--- config.mk ---
export PLATFORM = asap7
export DESIGN_NAME = filtered_image_writer_flat
export DESIGN_NICKNAME = d
export VERILOG_FILES = /design/src/rtl/gabor_pkg.sv /design/src/rtl/filtered_image_writer_if.sv /design/src/rtl/filtered_image_writer_result_quantizer.sv /design/src/rtl/filtered_image_writer.sv /design/src/flat_wrapper.sv
export SDC_FILE = /design/constraint.sdc
export NUM_CORES = 1
export LEC_CHECK = 0
export BUFFER_PORTS_ARGS = -buffer_cell BUFx2_ASAP7_75t_R
export CORE_MARGIN = 2.5
export CORE_UTILIZATION = 58
export CORNER = WC
export CTS_CLUSTER_DIAMETER = 20
export DETAILED_ROUTE_END_ITERATION = 8
export PLACE_DENSITY = 0.82
export SLEW_MARGIN = 20
export SYNTH_ARGS = -nofsm -noshare
export SYNTH_HDL_FRONTEND = slang
export SYNTH_HIERARCHICAL = 1
export SYNTH_MINIMUM_KEEP_SIZE = 0
export SYNTH_SLANG_ARGS = --single-unit
--- constraint.sdc ---
# times in ps, capacitances in fF
create_clock -name clock -period 1010 [get_ports clock]
set_input_delay 202 -clock clock [delete_from_list [all_inputs] [get_ports clock]]
set_output_delay 202 -clock clock [all_outputs]
set_load 1 [all_outputs]
--- src/rtl/gabor_pkg.sv ---
// gabor_pkg: shared orientation codes, default widths and writer FSM states
package gabor_pkg;
  localparam int NUM_ORIENT = 6;
  localparam logic [2:0] ORIENT_30 = 3'd0;
  localparam logic [2:0] ORIENT_60 = 3'd1;
  localparam logic [2:0] ORIENT_90 = 3'd2;
  localparam logic [2:0] ORIENT_120 = 3'd3;
  localparam logic [2:0] ORIENT_150 = 3'd4;
  localparam logic [2:0] ORIENT_180 = 3'd5;
  localparam logic [2:0] ORIENT_MAX = 3'd6;
  localparam int RESULT_WIDTH = 22;
  localparam int PIXEL_WIDTH = 8;
  localparam int PIX_ADDR_WIDTH = 18;
  localparam int IMG_PIXELS = 262144;
  localparam int SCALE_SHIFT = 6;
  typedef enum logic [1:0] {IDLE, WRITE, ADVANCE} state_t;
endpackage

--- src/rtl/filtered_image_writer_if.sv ---
// filtered_image_writer_if: result handshake and filtered-image BRAM write port
interface filtered_image_writer_if import gabor_pkg::*; #(
  parameter int result_width = RESULT_WIDTH,
  parameter int pixel_width = PIXEL_WIDTH,
  parameter int pix_addr_width = PIX_ADDR_WIDTH
);
  logic res_valid;
  logic res_ready;
  logic signed [result_width-1:0] res_30, res_60, res_90, res_120, res_150, res_180;
  logic BRAM_we;
  logic [pix_addr_width+2:0] BRAM_fil_img_addr;
  logic [pixel_width-1:0] BRAM_fil_img_din;
  logic frame_done;
  logic overrun;
  modport master (
    output res_valid, res_30, res_60, res_90, res_120, res_150, res_180,
    input res_ready, BRAM_we, BRAM_fil_img_addr, BRAM_fil_img_din, frame_done, overrun
  );
  modport slave (
    input res_valid, res_30, res_60, res_90, res_120, res_150, res_180,
    output res_ready, BRAM_we, BRAM_fil_img_addr, BRAM_fil_img_din, frame_done, overrun
  );
endinterface

--- src/rtl/filtered_image_writer_result_quantizer.sv ---
// result_quantizer: |res| >> scale_shift, saturated to the pixel range
module result_quantizer import gabor_pkg::*; #(
  parameter int result_width = RESULT_WIDTH,
  parameter int pixel_width = PIXEL_WIDTH,
  parameter int scale_shift = SCALE_SHIFT
) (
  input logic signed [result_width-1:0] res,
  output logic [pixel_width-1:0] pix
);
  localparam logic [result_width:0] PIX_MAX = {{(result_width+1-pixel_width){1'b0}}, {pixel_width{1'b1}}};
  logic [result_width:0] ext, mag, shifted;
  // one extra bit so the most negative input has a representable magnitude
  assign ext = {res[result_width-1], res};
  assign mag = res[result_width-1] ? -ext : ext;
  assign shifted = mag >> scale_shift;
  assign pix = shifted > PIX_MAX ? {pixel_width{1'b1}} : shifted[pixel_width-1:0];
endmodule

--- src/rtl/filtered_image_writer.sv ---
// filtered_image_writer: quantizes six orientation results and writes them to the filtered-image BRAM.
// Define GABOR_MAX_ORIENT_EN to append a seventh write (code 6) holding the max of the six pixels.
module filtered_image_writer import gabor_pkg::*; #(
  parameter int result_width = RESULT_WIDTH,
  parameter int pixel_width = PIXEL_WIDTH,
  parameter int pix_addr_width = PIX_ADDR_WIDTH,
  parameter int img_pixels = IMG_PIXELS,
  parameter int scale_shift = SCALE_SHIFT
) (
  input logic clock,
  input logic reset,
  filtered_image_writer_if.slave bus
);
`ifdef GABOR_MAX_ORIENT_EN
  localparam logic [2:0] LAST = ORIENT_MAX;
  logic [pixel_width-1:0] max_r;
`else
  localparam logic [2:0] LAST = ORIENT_180;
`endif
  state_t state, state_n;
  logic [2:0] cnt, cnt_n;
  logic [pix_addr_width-1:0] idx, idx_n;
  logic signed [result_width-1:0] cap [NUM_ORIENT];
  logic signed [result_width-1:0] q_in;
  logic [pixel_width-1:0] q_out;
  logic we_r, we_n;
  logic [pix_addr_width+2:0] addr_r, addr_n;
  logic [pixel_width-1:0] din_r, din_n;
  logic overrun_r, last_pix;
  assign last_pix = idx == pix_addr_width'(img_pixels - 1);
  // outputs are registered, so each write's data is quantized one cycle ahead:
  // the live res_30 on accept, then the next captured orientation
  assign q_in = state == IDLE ? bus.res_30 : cap[cnt < ORIENT_180 ? cnt + 3'd1 : 3'd0];
  result_quantizer #(
    .result_width(result_width),
    .pixel_width(pixel_width),
    .scale_shift(scale_shift)
  ) u_quant (
    .res(q_in),
    .pix(q_out)
  );
  always_comb begin
    state_n = state;
    cnt_n = cnt;
    idx_n = idx;
    we_n = 1'b0;
    addr_n = addr_r;
    din_n = din_r;
    unique case (state)
      IDLE: if (bus.res_valid) begin
        state_n = WRITE;
        cnt_n = ORIENT_30;
        we_n = 1'b1;
        addr_n = {ORIENT_30, idx};
        din_n = q_out;
      end
      WRITE: if (cnt == LAST) state_n = ADVANCE;
      else begin
        cnt_n = cnt + 3'd1;
        we_n = 1'b1;
        addr_n = {cnt_n, idx};
`ifdef GABOR_MAX_ORIENT_EN
        din_n = cnt == ORIENT_180 ? max_r : q_out;
`else
        din_n = q_out;
`endif
      end
      ADVANCE: begin
        state_n = IDLE;
        idx_n = last_pix ? '0 : idx + 1'b1;
      end
      default: state_n = IDLE;
    endcase
  end
  always_ff @(posedge clock) begin
    if (reset) begin
      state <= IDLE;
      cnt <= '0;
      idx <= '0;
      we_r <= 1'b0;
      addr_r <= '0;
      din_r <= '0;
      overrun_r <= 1'b0;
      cap <= '{default: '0};
    end else begin
      state <= state_n;
      cnt <= cnt_n;
      idx <= idx_n;
      we_r <= we_n;
      addr_r <= addr_n;
      din_r <= din_n;
      if (state == IDLE && bus.res_valid)
        cap <= '{bus.res_30, bus.res_60, bus.res_90, bus.res_120, bus.res_150, bus.res_180};
      if (state != IDLE && bus.res_valid) overrun_r <= 1'b1;
    end
  end
`ifdef GABOR_MAX_ORIENT_EN
  always_ff @(posedge clock) begin
    if (reset) max_r <= '0;
    else if (state == IDLE && bus.res_valid) max_r <= q_out;
    else if (state == WRITE && cnt < ORIENT_180) max_r <= q_out > max_r ? q_out : max_r;
  end
`endif
  assign bus.res_ready = state == IDLE;
  assign bus.frame_done = state == ADVANCE && last_pix;
  assign bus.BRAM_we = we_r;
  assign bus.BRAM_fil_img_addr = addr_r;
  assign bus.BRAM_fil_img_din = din_r;
  assign bus.overrun = overrun_r;
endmodule
--- src/flat_wrapper.sv ---
// flat-port wrapper written by rule: the top's interface ports become plain ports
module filtered_image_writer_flat import gabor_pkg::*;
#(
  parameter int result_width = RESULT_WIDTH,
  parameter int pixel_width = PIXEL_WIDTH,
  parameter int pix_addr_width = PIX_ADDR_WIDTH,
  parameter int img_pixels = IMG_PIXELS,
  parameter int scale_shift = SCALE_SHIFT
)
  (clock, reset, bus_res_valid, bus_res_30, bus_res_60, bus_res_90, bus_res_120, bus_res_150, bus_res_180, bus_res_ready, bus_BRAM_we, bus_BRAM_fil_img_addr, bus_BRAM_fil_img_din, bus_frame_done, bus_overrun);
  filtered_image_writer_if #(.result_width(result_width), .pixel_width(pixel_width), .pix_addr_width(pix_addr_width)) bus_i ();
  input logic clock;
  input logic reset;
  input wire logic [$bits(bus_i.res_valid)-1:0] bus_res_valid;
  input wire logic [$bits(bus_i.res_30)-1:0] bus_res_30;
  input wire logic [$bits(bus_i.res_60)-1:0] bus_res_60;
  input wire logic [$bits(bus_i.res_90)-1:0] bus_res_90;
  input wire logic [$bits(bus_i.res_120)-1:0] bus_res_120;
  input wire logic [$bits(bus_i.res_150)-1:0] bus_res_150;
  input wire logic [$bits(bus_i.res_180)-1:0] bus_res_180;
  output wire logic [$bits(bus_i.res_ready)-1:0] bus_res_ready;
  output wire logic [$bits(bus_i.BRAM_we)-1:0] bus_BRAM_we;
  output wire logic [$bits(bus_i.BRAM_fil_img_addr)-1:0] bus_BRAM_fil_img_addr;
  output wire logic [$bits(bus_i.BRAM_fil_img_din)-1:0] bus_BRAM_fil_img_din;
  output wire logic [$bits(bus_i.frame_done)-1:0] bus_frame_done;
  output wire logic [$bits(bus_i.overrun)-1:0] bus_overrun;
  assign bus_i.res_valid = bus_res_valid;
  assign bus_i.res_30 = bus_res_30;
  assign bus_i.res_60 = bus_res_60;
  assign bus_i.res_90 = bus_res_90;
  assign bus_i.res_120 = bus_res_120;
  assign bus_i.res_150 = bus_res_150;
  assign bus_i.res_180 = bus_res_180;
  assign bus_res_ready = bus_i.res_ready;
  assign bus_BRAM_we = bus_i.BRAM_we;
  assign bus_BRAM_fil_img_addr = bus_i.BRAM_fil_img_addr;
  assign bus_BRAM_fil_img_din = bus_i.BRAM_fil_img_din;
  assign bus_frame_done = bus_i.frame_done;
  assign bus_overrun = bus_i.overrun;
  filtered_image_writer #(.result_width(result_width), .pixel_width(pixel_width), .pix_addr_width(pix_addr_width), .img_pixels(img_pixels), .scale_shift(scale_shift)) u_core (.clock(clock), .reset(reset), .bus(bus_i));
endmodule
==> impl_metrics.yaml, run 1 <==
status:
  status: "completed"
clock_tree:
  cts_root_buf: "BUFx4"
  numCtsBuffers: 17
  clkLatencyLatePin_ps: 131
  cts-hold-fix-buffers: 0
  clk_pin_slew_worst_paths_ps: 29
  cts_tree: "built"
  clockBufferDepth: 2
  cts.htree.levels: 4
  cts.sinks: 183
  cts_resized: 0
  post_cts.repair.setup_buffers: 0
critical_path:
  rr_worst_depth: 14
  crit_fanout: 22
  slowest_delay_ps: 111
  endpoint: "u_core/bus.BRAM_fil_img_din[2]"
  crit_start: "u_core/cnt[2]"
  worstPathRequired_ps: 1114
  start_kind: "register"
  reg2reg_slack_ps: 66
  worstSetupPathDepth: 14
  cp.arrival_ps: 1048
  critical_path.cell_chain: "INVx1 -> AO21x2 -> BUFx6f -> NAND2x1 -> AO32x1 -> AO21x1 -> OR5x1 -> OR4x1 -> OR4x1 -> OA211x2 -> AND4x1 -> NAND2x2 -> OR2x2 -> OA211x2"
  cp_slowest_cell: "DFFHQNx2"
  crit_family: "simple AND/OR/NAND/NOR gates"
  critPathKind: "register to register"
  r2r_end: "u_core/bus.BRAM_fil_img_din[2]"
  worst-path-buf-inv: 2
  r2r-start: "u_core/cnt[2]"
  cp-end-kind: "register"
floorplan:
  num_rows: 58
  initial_core_util_pct: 59.4
  die_w_um: 21.0
  coreArea_um2: 249
  dieArea_um2: 439
  top_level_ports: 168
  die_y_um: 21.0
power_and_ir_drop:
  swShare_pct: 29.7
  pwr-share-clk_pct: 33.7
  p_int_mw: 0.311
  pwr-share-seq_pct: 44.1
  leakagePower_nw: 1750
  p_comb_share_pct: 22.2
  p_per_area_mw_per_mm2: 2880
  switching_power_mw: 0.132
  max-vdd-ir-drop_mv: 1.25
final_layout:
  fillers: 1234
  regArea_um2: 53.4
  num-nets-final: 1268
  utilization_pct: 62.1
  antennaDiodeCount: 0
  drive_gt1_share_pct: 44.9
  stdcell_area_um2: 155
  multiInputGateArea_um2: 73.4
  syn_to_final_growth_pct: 4.65
  fin_cells: 1262
drt:
  routedLengthm2_um: 1040
  m4_length_um: 409
  vias_per_cell: 7.87
  drt-initial-drc-count: 404
  wl_per_cell_um: 2.58
  vias: 9931
  first_pass_iters: 6
  drc: 0
  final_antenna_net_count: 0
  routed_wl_um: 3250
  wl_m3_um: 1560
yosys:
  syn_nets: 1317
  synth_seq_area_share_pct: 36.1
  yosysWarnings: 34
  synth_top_area_share_pct: 36.1
  synthCells: 1182
  syn_area_um2: 148
  yosys.area.top_type: "DFFHQNx1"
  ys_ff_latch: 183
  syn_area_per_cell_um2: 0.125
  synthDistinctLibCells: 30
  yosys-top-cells-area: "DFFHQNx1 (36%), OA211x2 (13%), NAND2x1 (12%)"
timing:
  timing.final.crit_period_ps: 944
  slew-limit-headroom_pct: 21.7
  fin_setup_tns_ps: 0
  skew_ps: 11.6
  finalMaxSlewViolations: 0
  fmax_mhz: 1060
  worst-slew-pin-transition_ps: 251
  setup_violations: 0
  period_share_pct: 93.5
  rsz0062_at_grt: "false"
  finalHoldViolCount: 0
place:
  numPortBuffers: 167
  placed_area_um2: 146
  placed_cells: 1228
  gp_congestion: 0.606
  hpwl_um: 2470
global_routing:
  grt_pass1_wl_um: 4860
  grt_util_all_layers_pct: 8.67
  grt_max_degree: 110
  grt_pass1_vias: 9046
  grt-ovfl-total: 0
worst_hold_path:
  min_path_type: "input pin to register"
job:
  cap_violations: 0
==> power groups by stage <==
| stage | clock network, mW | registers (mW) | logic (mW) |
|---|---|---|---|
| after floorplan | 0 | 0.199 | 0.0937 |
| after global placement | 0 | 0.202 | 0.0963 |
| after detailed placement | 0 | 0.202 | 0.0974 |
| after CTS | 0.151 | 0.196 | 0.0978 |
| after global routing | 0.156 | 0.197 | 0.103 |
| final | 0.150 | 0.196 | 0.0989 |
==> flip-flops by register name, indices dropped and copies added, names as in the netlist <==
| register | count |
|---|---|
| u_core/bus.BRAM_we | 1 |
| u_core/bus.overrun | 1 |
| u_core/cap | 132 |
| u_core/idx | 18 |
| u_core/bus.BRAM_fil_img_addr | 18 |
| u_core/bus.BRAM_fil_img_din | 8 |
| u_core/state | 2 |
| u_core/cnt | 3 |
==> cells in the final DEF, fill, tap and decap left out, types with 23 or more instances in the layout <==
cell type,Yosys,final
NAND2x1,205,205
DFFHQNx1,183,181
BUFx2,235,179
OA211x2,162,162
OA21x2,57,57
AO32x1,44,44
AND3x1,38,38
INVx1,36,35
AOI21x1,25,25
AO21x1,24,23
==> metrics by stage <==
stage	total power [mW]	hold WS, ps	setup WS, ps
final	0.445	100	66.1
after floorplan	0.293	101	132
after global placement	0.298	102	85.4
after global routing	0.456	96.3	37.7
after CTS	0.445	97.9	74.6
after detailed placement	0.299	104	76.1
==> worst min path at each step <==
stage	end	start	depth (start not counted)
floorplan	u_core/idx[0]	u_core/idx[0]	2
global placement	u_core/bus.overrun	u_core/bus.overrun	2
detailed placement	u_core/bus.overrun	u_core/bus.overrun	2
CTS	u_core/cnt[2]	reset	2
global route	u_core/cnt[2]	reset	2
finish	u_core/cnt[2]	reset	2
==> cell usage after synthesis (all sizes together) <==
| master | number |
|---|---|
| DFFHQN | 183 |
| AND2 | 16 |
| OA211 | 162 |
| OR2 | 17 |
| AOI22 | 1 |
| AO21 | 24 |
| OR5 | 7 |
| OAI22 | 22 |
| INV | 39 |
| AND3 | 38 |
| NOR2 | 7 |
| OAI21 | 7 |
| OR4 | 17 |
| BUF | 256 |
| AO221 | 1 |
| AO32 | 44 |
| AOI21 | 25 |
| OA21 | 57 |
| NAND2 | 214 |
| XNOR2 | 10 |
| OR3 | 17 |
| XOR2 | 8 |
| AND4 | 10 |
==> cell families after synthesis <==
family | Yosys count | share of synthesized area, %
AOI/OAI and AO/OA | 343 | 26.5
xor gates and xnor gates | 18 | 1.96
buffers and inverters | 295 | 14.2
DFF | 183 | 36.1
and+or+nand+nor | 343 | 21.2
==> routing by layer <==
metal / up-vias / track usage (%) / part of all wire (%)
M1: 3912 / - / -
M2: 5232 / 17.2 / 32
M3: 664 / 16.9 / 48
M4: 121 / 4.06 / 13
M5: 2 / 4.39 / 7.4
M6: 0 / 0 / 0
M7: - / 0 / 0
==> layout make-up <==
class | count | area share [%]
sequential | 183 | 34.6
clock buffer | 20 | 2.64
multi-input combinational | 704 | 47.5
inverter | 39 | 1.17
clock inverter | 12 | 2.35
timing repair buffer | 188 | 9.59
tap | 116 | 2.19
No activity file was read; power rests on OpenSTA's default activity.
==> run 2: changes to the inputs <==
Settings changed: CTS_BUF_LIST from default to BUFx16f_ASAP7_75t_R, PLACE_DENSITY 0.82 to default, PLACE_DENSITY_LB_ADDON from default to 0.25.
==> impl_metrics.yaml, run 2 (synthesis results as in run 1) <==
final_layout:
  largest_reg_flops: 132
  most-common-layout-cells: "NAND2x1 (205), DFFHQNx1 (181), BUFx2 (175), OA211x2 (162), OA21x2 (57)"
  final_common_cell: "NAND2x1"
  num-nets-final: 1266
  syn_to_final_growth_pct: 5.76
  drive_gt1_share_pct: 44.8
  top_register: "u_core/cap"
  fillers: 1330
  regArea_um2: 53.4
  antennaDiodeCount: 0
  multiInputGateArea_um2: 73.4
  fin_cells: 1260
critical_path:
  crit_start: "u_core/state[0]"
  r2r-start: "u_core/state[0]"
  cp_slowest_cell: "NOR2x1"
  crit_fanout: 25
  cp-end-kind: "register"
  start_kind: "register"
  endpoint: "u_core/bus.BRAM_fil_img_din[0]"
  critical_path.cell_chain: "NAND2x1 -> INVx2 -> NOR2x1 -> OA21x2 -> AO21x1 -> OR5x1 -> OR4x1 -> OR4x1 -> OA211x2 -> AND4x1 -> NAND2x2 -> OR2x2 -> OA211x2"
  rr_worst_depth: 13
  r2r_end: "u_core/bus.BRAM_fil_img_din[0]"
  critPathKind: "register to register"
  reg2reg_slack_ps: 68
  slowest_delay_ps: 129
  worstPathRequired_ps: 1069
  cp.arrival_ps: 1001
drt:
  drt-initial-drc-count: 434
  final_antenna_net_count: 0
  first_pass_iters: 4
  vias_per_cell: 7.97
  m4_length_um: 358
  wl_m3_um: 1520
  routed_wl_um: 3260
  routedLengthm2_um: 1110
  drc: 0
  vias: 10000
  wl_per_cell_um: 2.59
global_routing:
  grtUsagem2_pct: 17.4
  grt_pass1_wl_um: 4860
  grt_busiest_layer: "M2"
  grt_pass1_vias: 9113
  grt_util_all_layers_pct: 8.66
  use_m3_pct: 16.6
  grtUsagem4_pct: 3.81
  grt-ovfl-total: 0
  grt_max_degree: 133
clock_tree:
  cts-hold-fix-buffers: 0
  clkLatencyLatePin_ps: 86
  clockBufferDepth: 2
  numCtsBuffers: 17
  cts_root_buf: "BUFx16f"
  cts_resized: 0
  cts.htree.levels: 4
  clk_pin_slew_worst_paths_ps: 20
  cts.sinks: 183
  cts_tree: "built"
  post_cts.repair.setup_buffers: 0
floorplan:
  coreArea_um2: 249
  dieArea_um2: 439
  die_w_um: 21.0
  initial_core_util_pct: 59.4
  top_level_ports: 168
  die_y_um: 21.0
  num_rows: 58
place:
  numPortBuffers: 167
  gp_congestion: 0.605
  hpwl_um: 2420
  placed_cells: 1224
timing:
  timing.final.crit_period_ps: 942
  skew_ps: 9.63
  finalHoldViolCount: 0
  fin_setup_tns_ps: 0
  slew-limit-headroom_pct: 18.1
  period_share_pct: 93.3
  rsz0062_at_grt: "false"
  setup_violations: 0
  fmax_mhz: 1060
  worst-slew-pin-transition_ps: 262
  finalMaxSlewViolations: 0
worst_hold_path:
  min_path_type: "register to register"
power_and_ir_drop:
  leakagePower_nw: 1800
  max-vdd-ir-drop_mv: 1.82
  p_per_area_mw_per_mm2: 3130
status:
  status: "completed"
job:
  cap_violations: 0
==> run 2: report_power, final <==
group	switching, mW	internal (mW)	leakage, nW	total, mW
sequential	0.0110	0.186	510	0.197
clock	0.0788	0.113	166	0.192
combinational	0.0467	0.0508	1130	0.0987
==> run 2: metrics by stage <==
stage               worst slack (ps)  hold slack, ps  total power, mW  cell area, um2  util [%]
floorplan                        132             101            0.293             148         -
global placement                88.8             105            0.298             146      58.6
detailed placement              77.2             105            0.299             146      58.6
CTS                             76.6             106            0.488             155      62.2
global route                    36.0             110            0.500             156      62.8
finish                          67.9             106            0.488             156      62.8
==> run 2: worst min path at each step <==
stage,start,to,slack (ps),cells after the start
global route,u_core/bus.overrun,u_core/bus.overrun,110,2
CTS,u_core/bus.overrun,u_core/bus.overrun,106,2
finish,u_core/idx[4],u_core/idx[4],106,2
global placement,u_core/bus.overrun,u_core/bus.overrun,105,2
floorplan,u_core/idx[0],u_core/idx[0],101,2
detailed placement,u_core/idx[7],u_core/idx[7],105,2
==> run 2: per-layer routing <==
layer / part of all wire, % / up-vias
M1: - / 3908
M2: 34 / 5401
M3: 47 / 597
M4: 11 / 134
M5: 8.3 / 2
M6: 0 / 0
M7: 0 / -
==> run 2: final cells by class <==
cell class,count,area share [%]
repair buffers,186,9.61
multi-input cells,704,47.0
clock inverters,12,1.76
flip-flops and latches,183,34.2
clock buffers,20,4.11
inverters,39,1.16
well taps,116,2.17
==> run 2: worst max-delay path, delay by kind of cell (launching register included) <==
family | cells | cell delay [ps]
compound gates | 4 | 199
simple gates | 8 | 556
buf+inv | 1 | 69
flops | 1 | 89
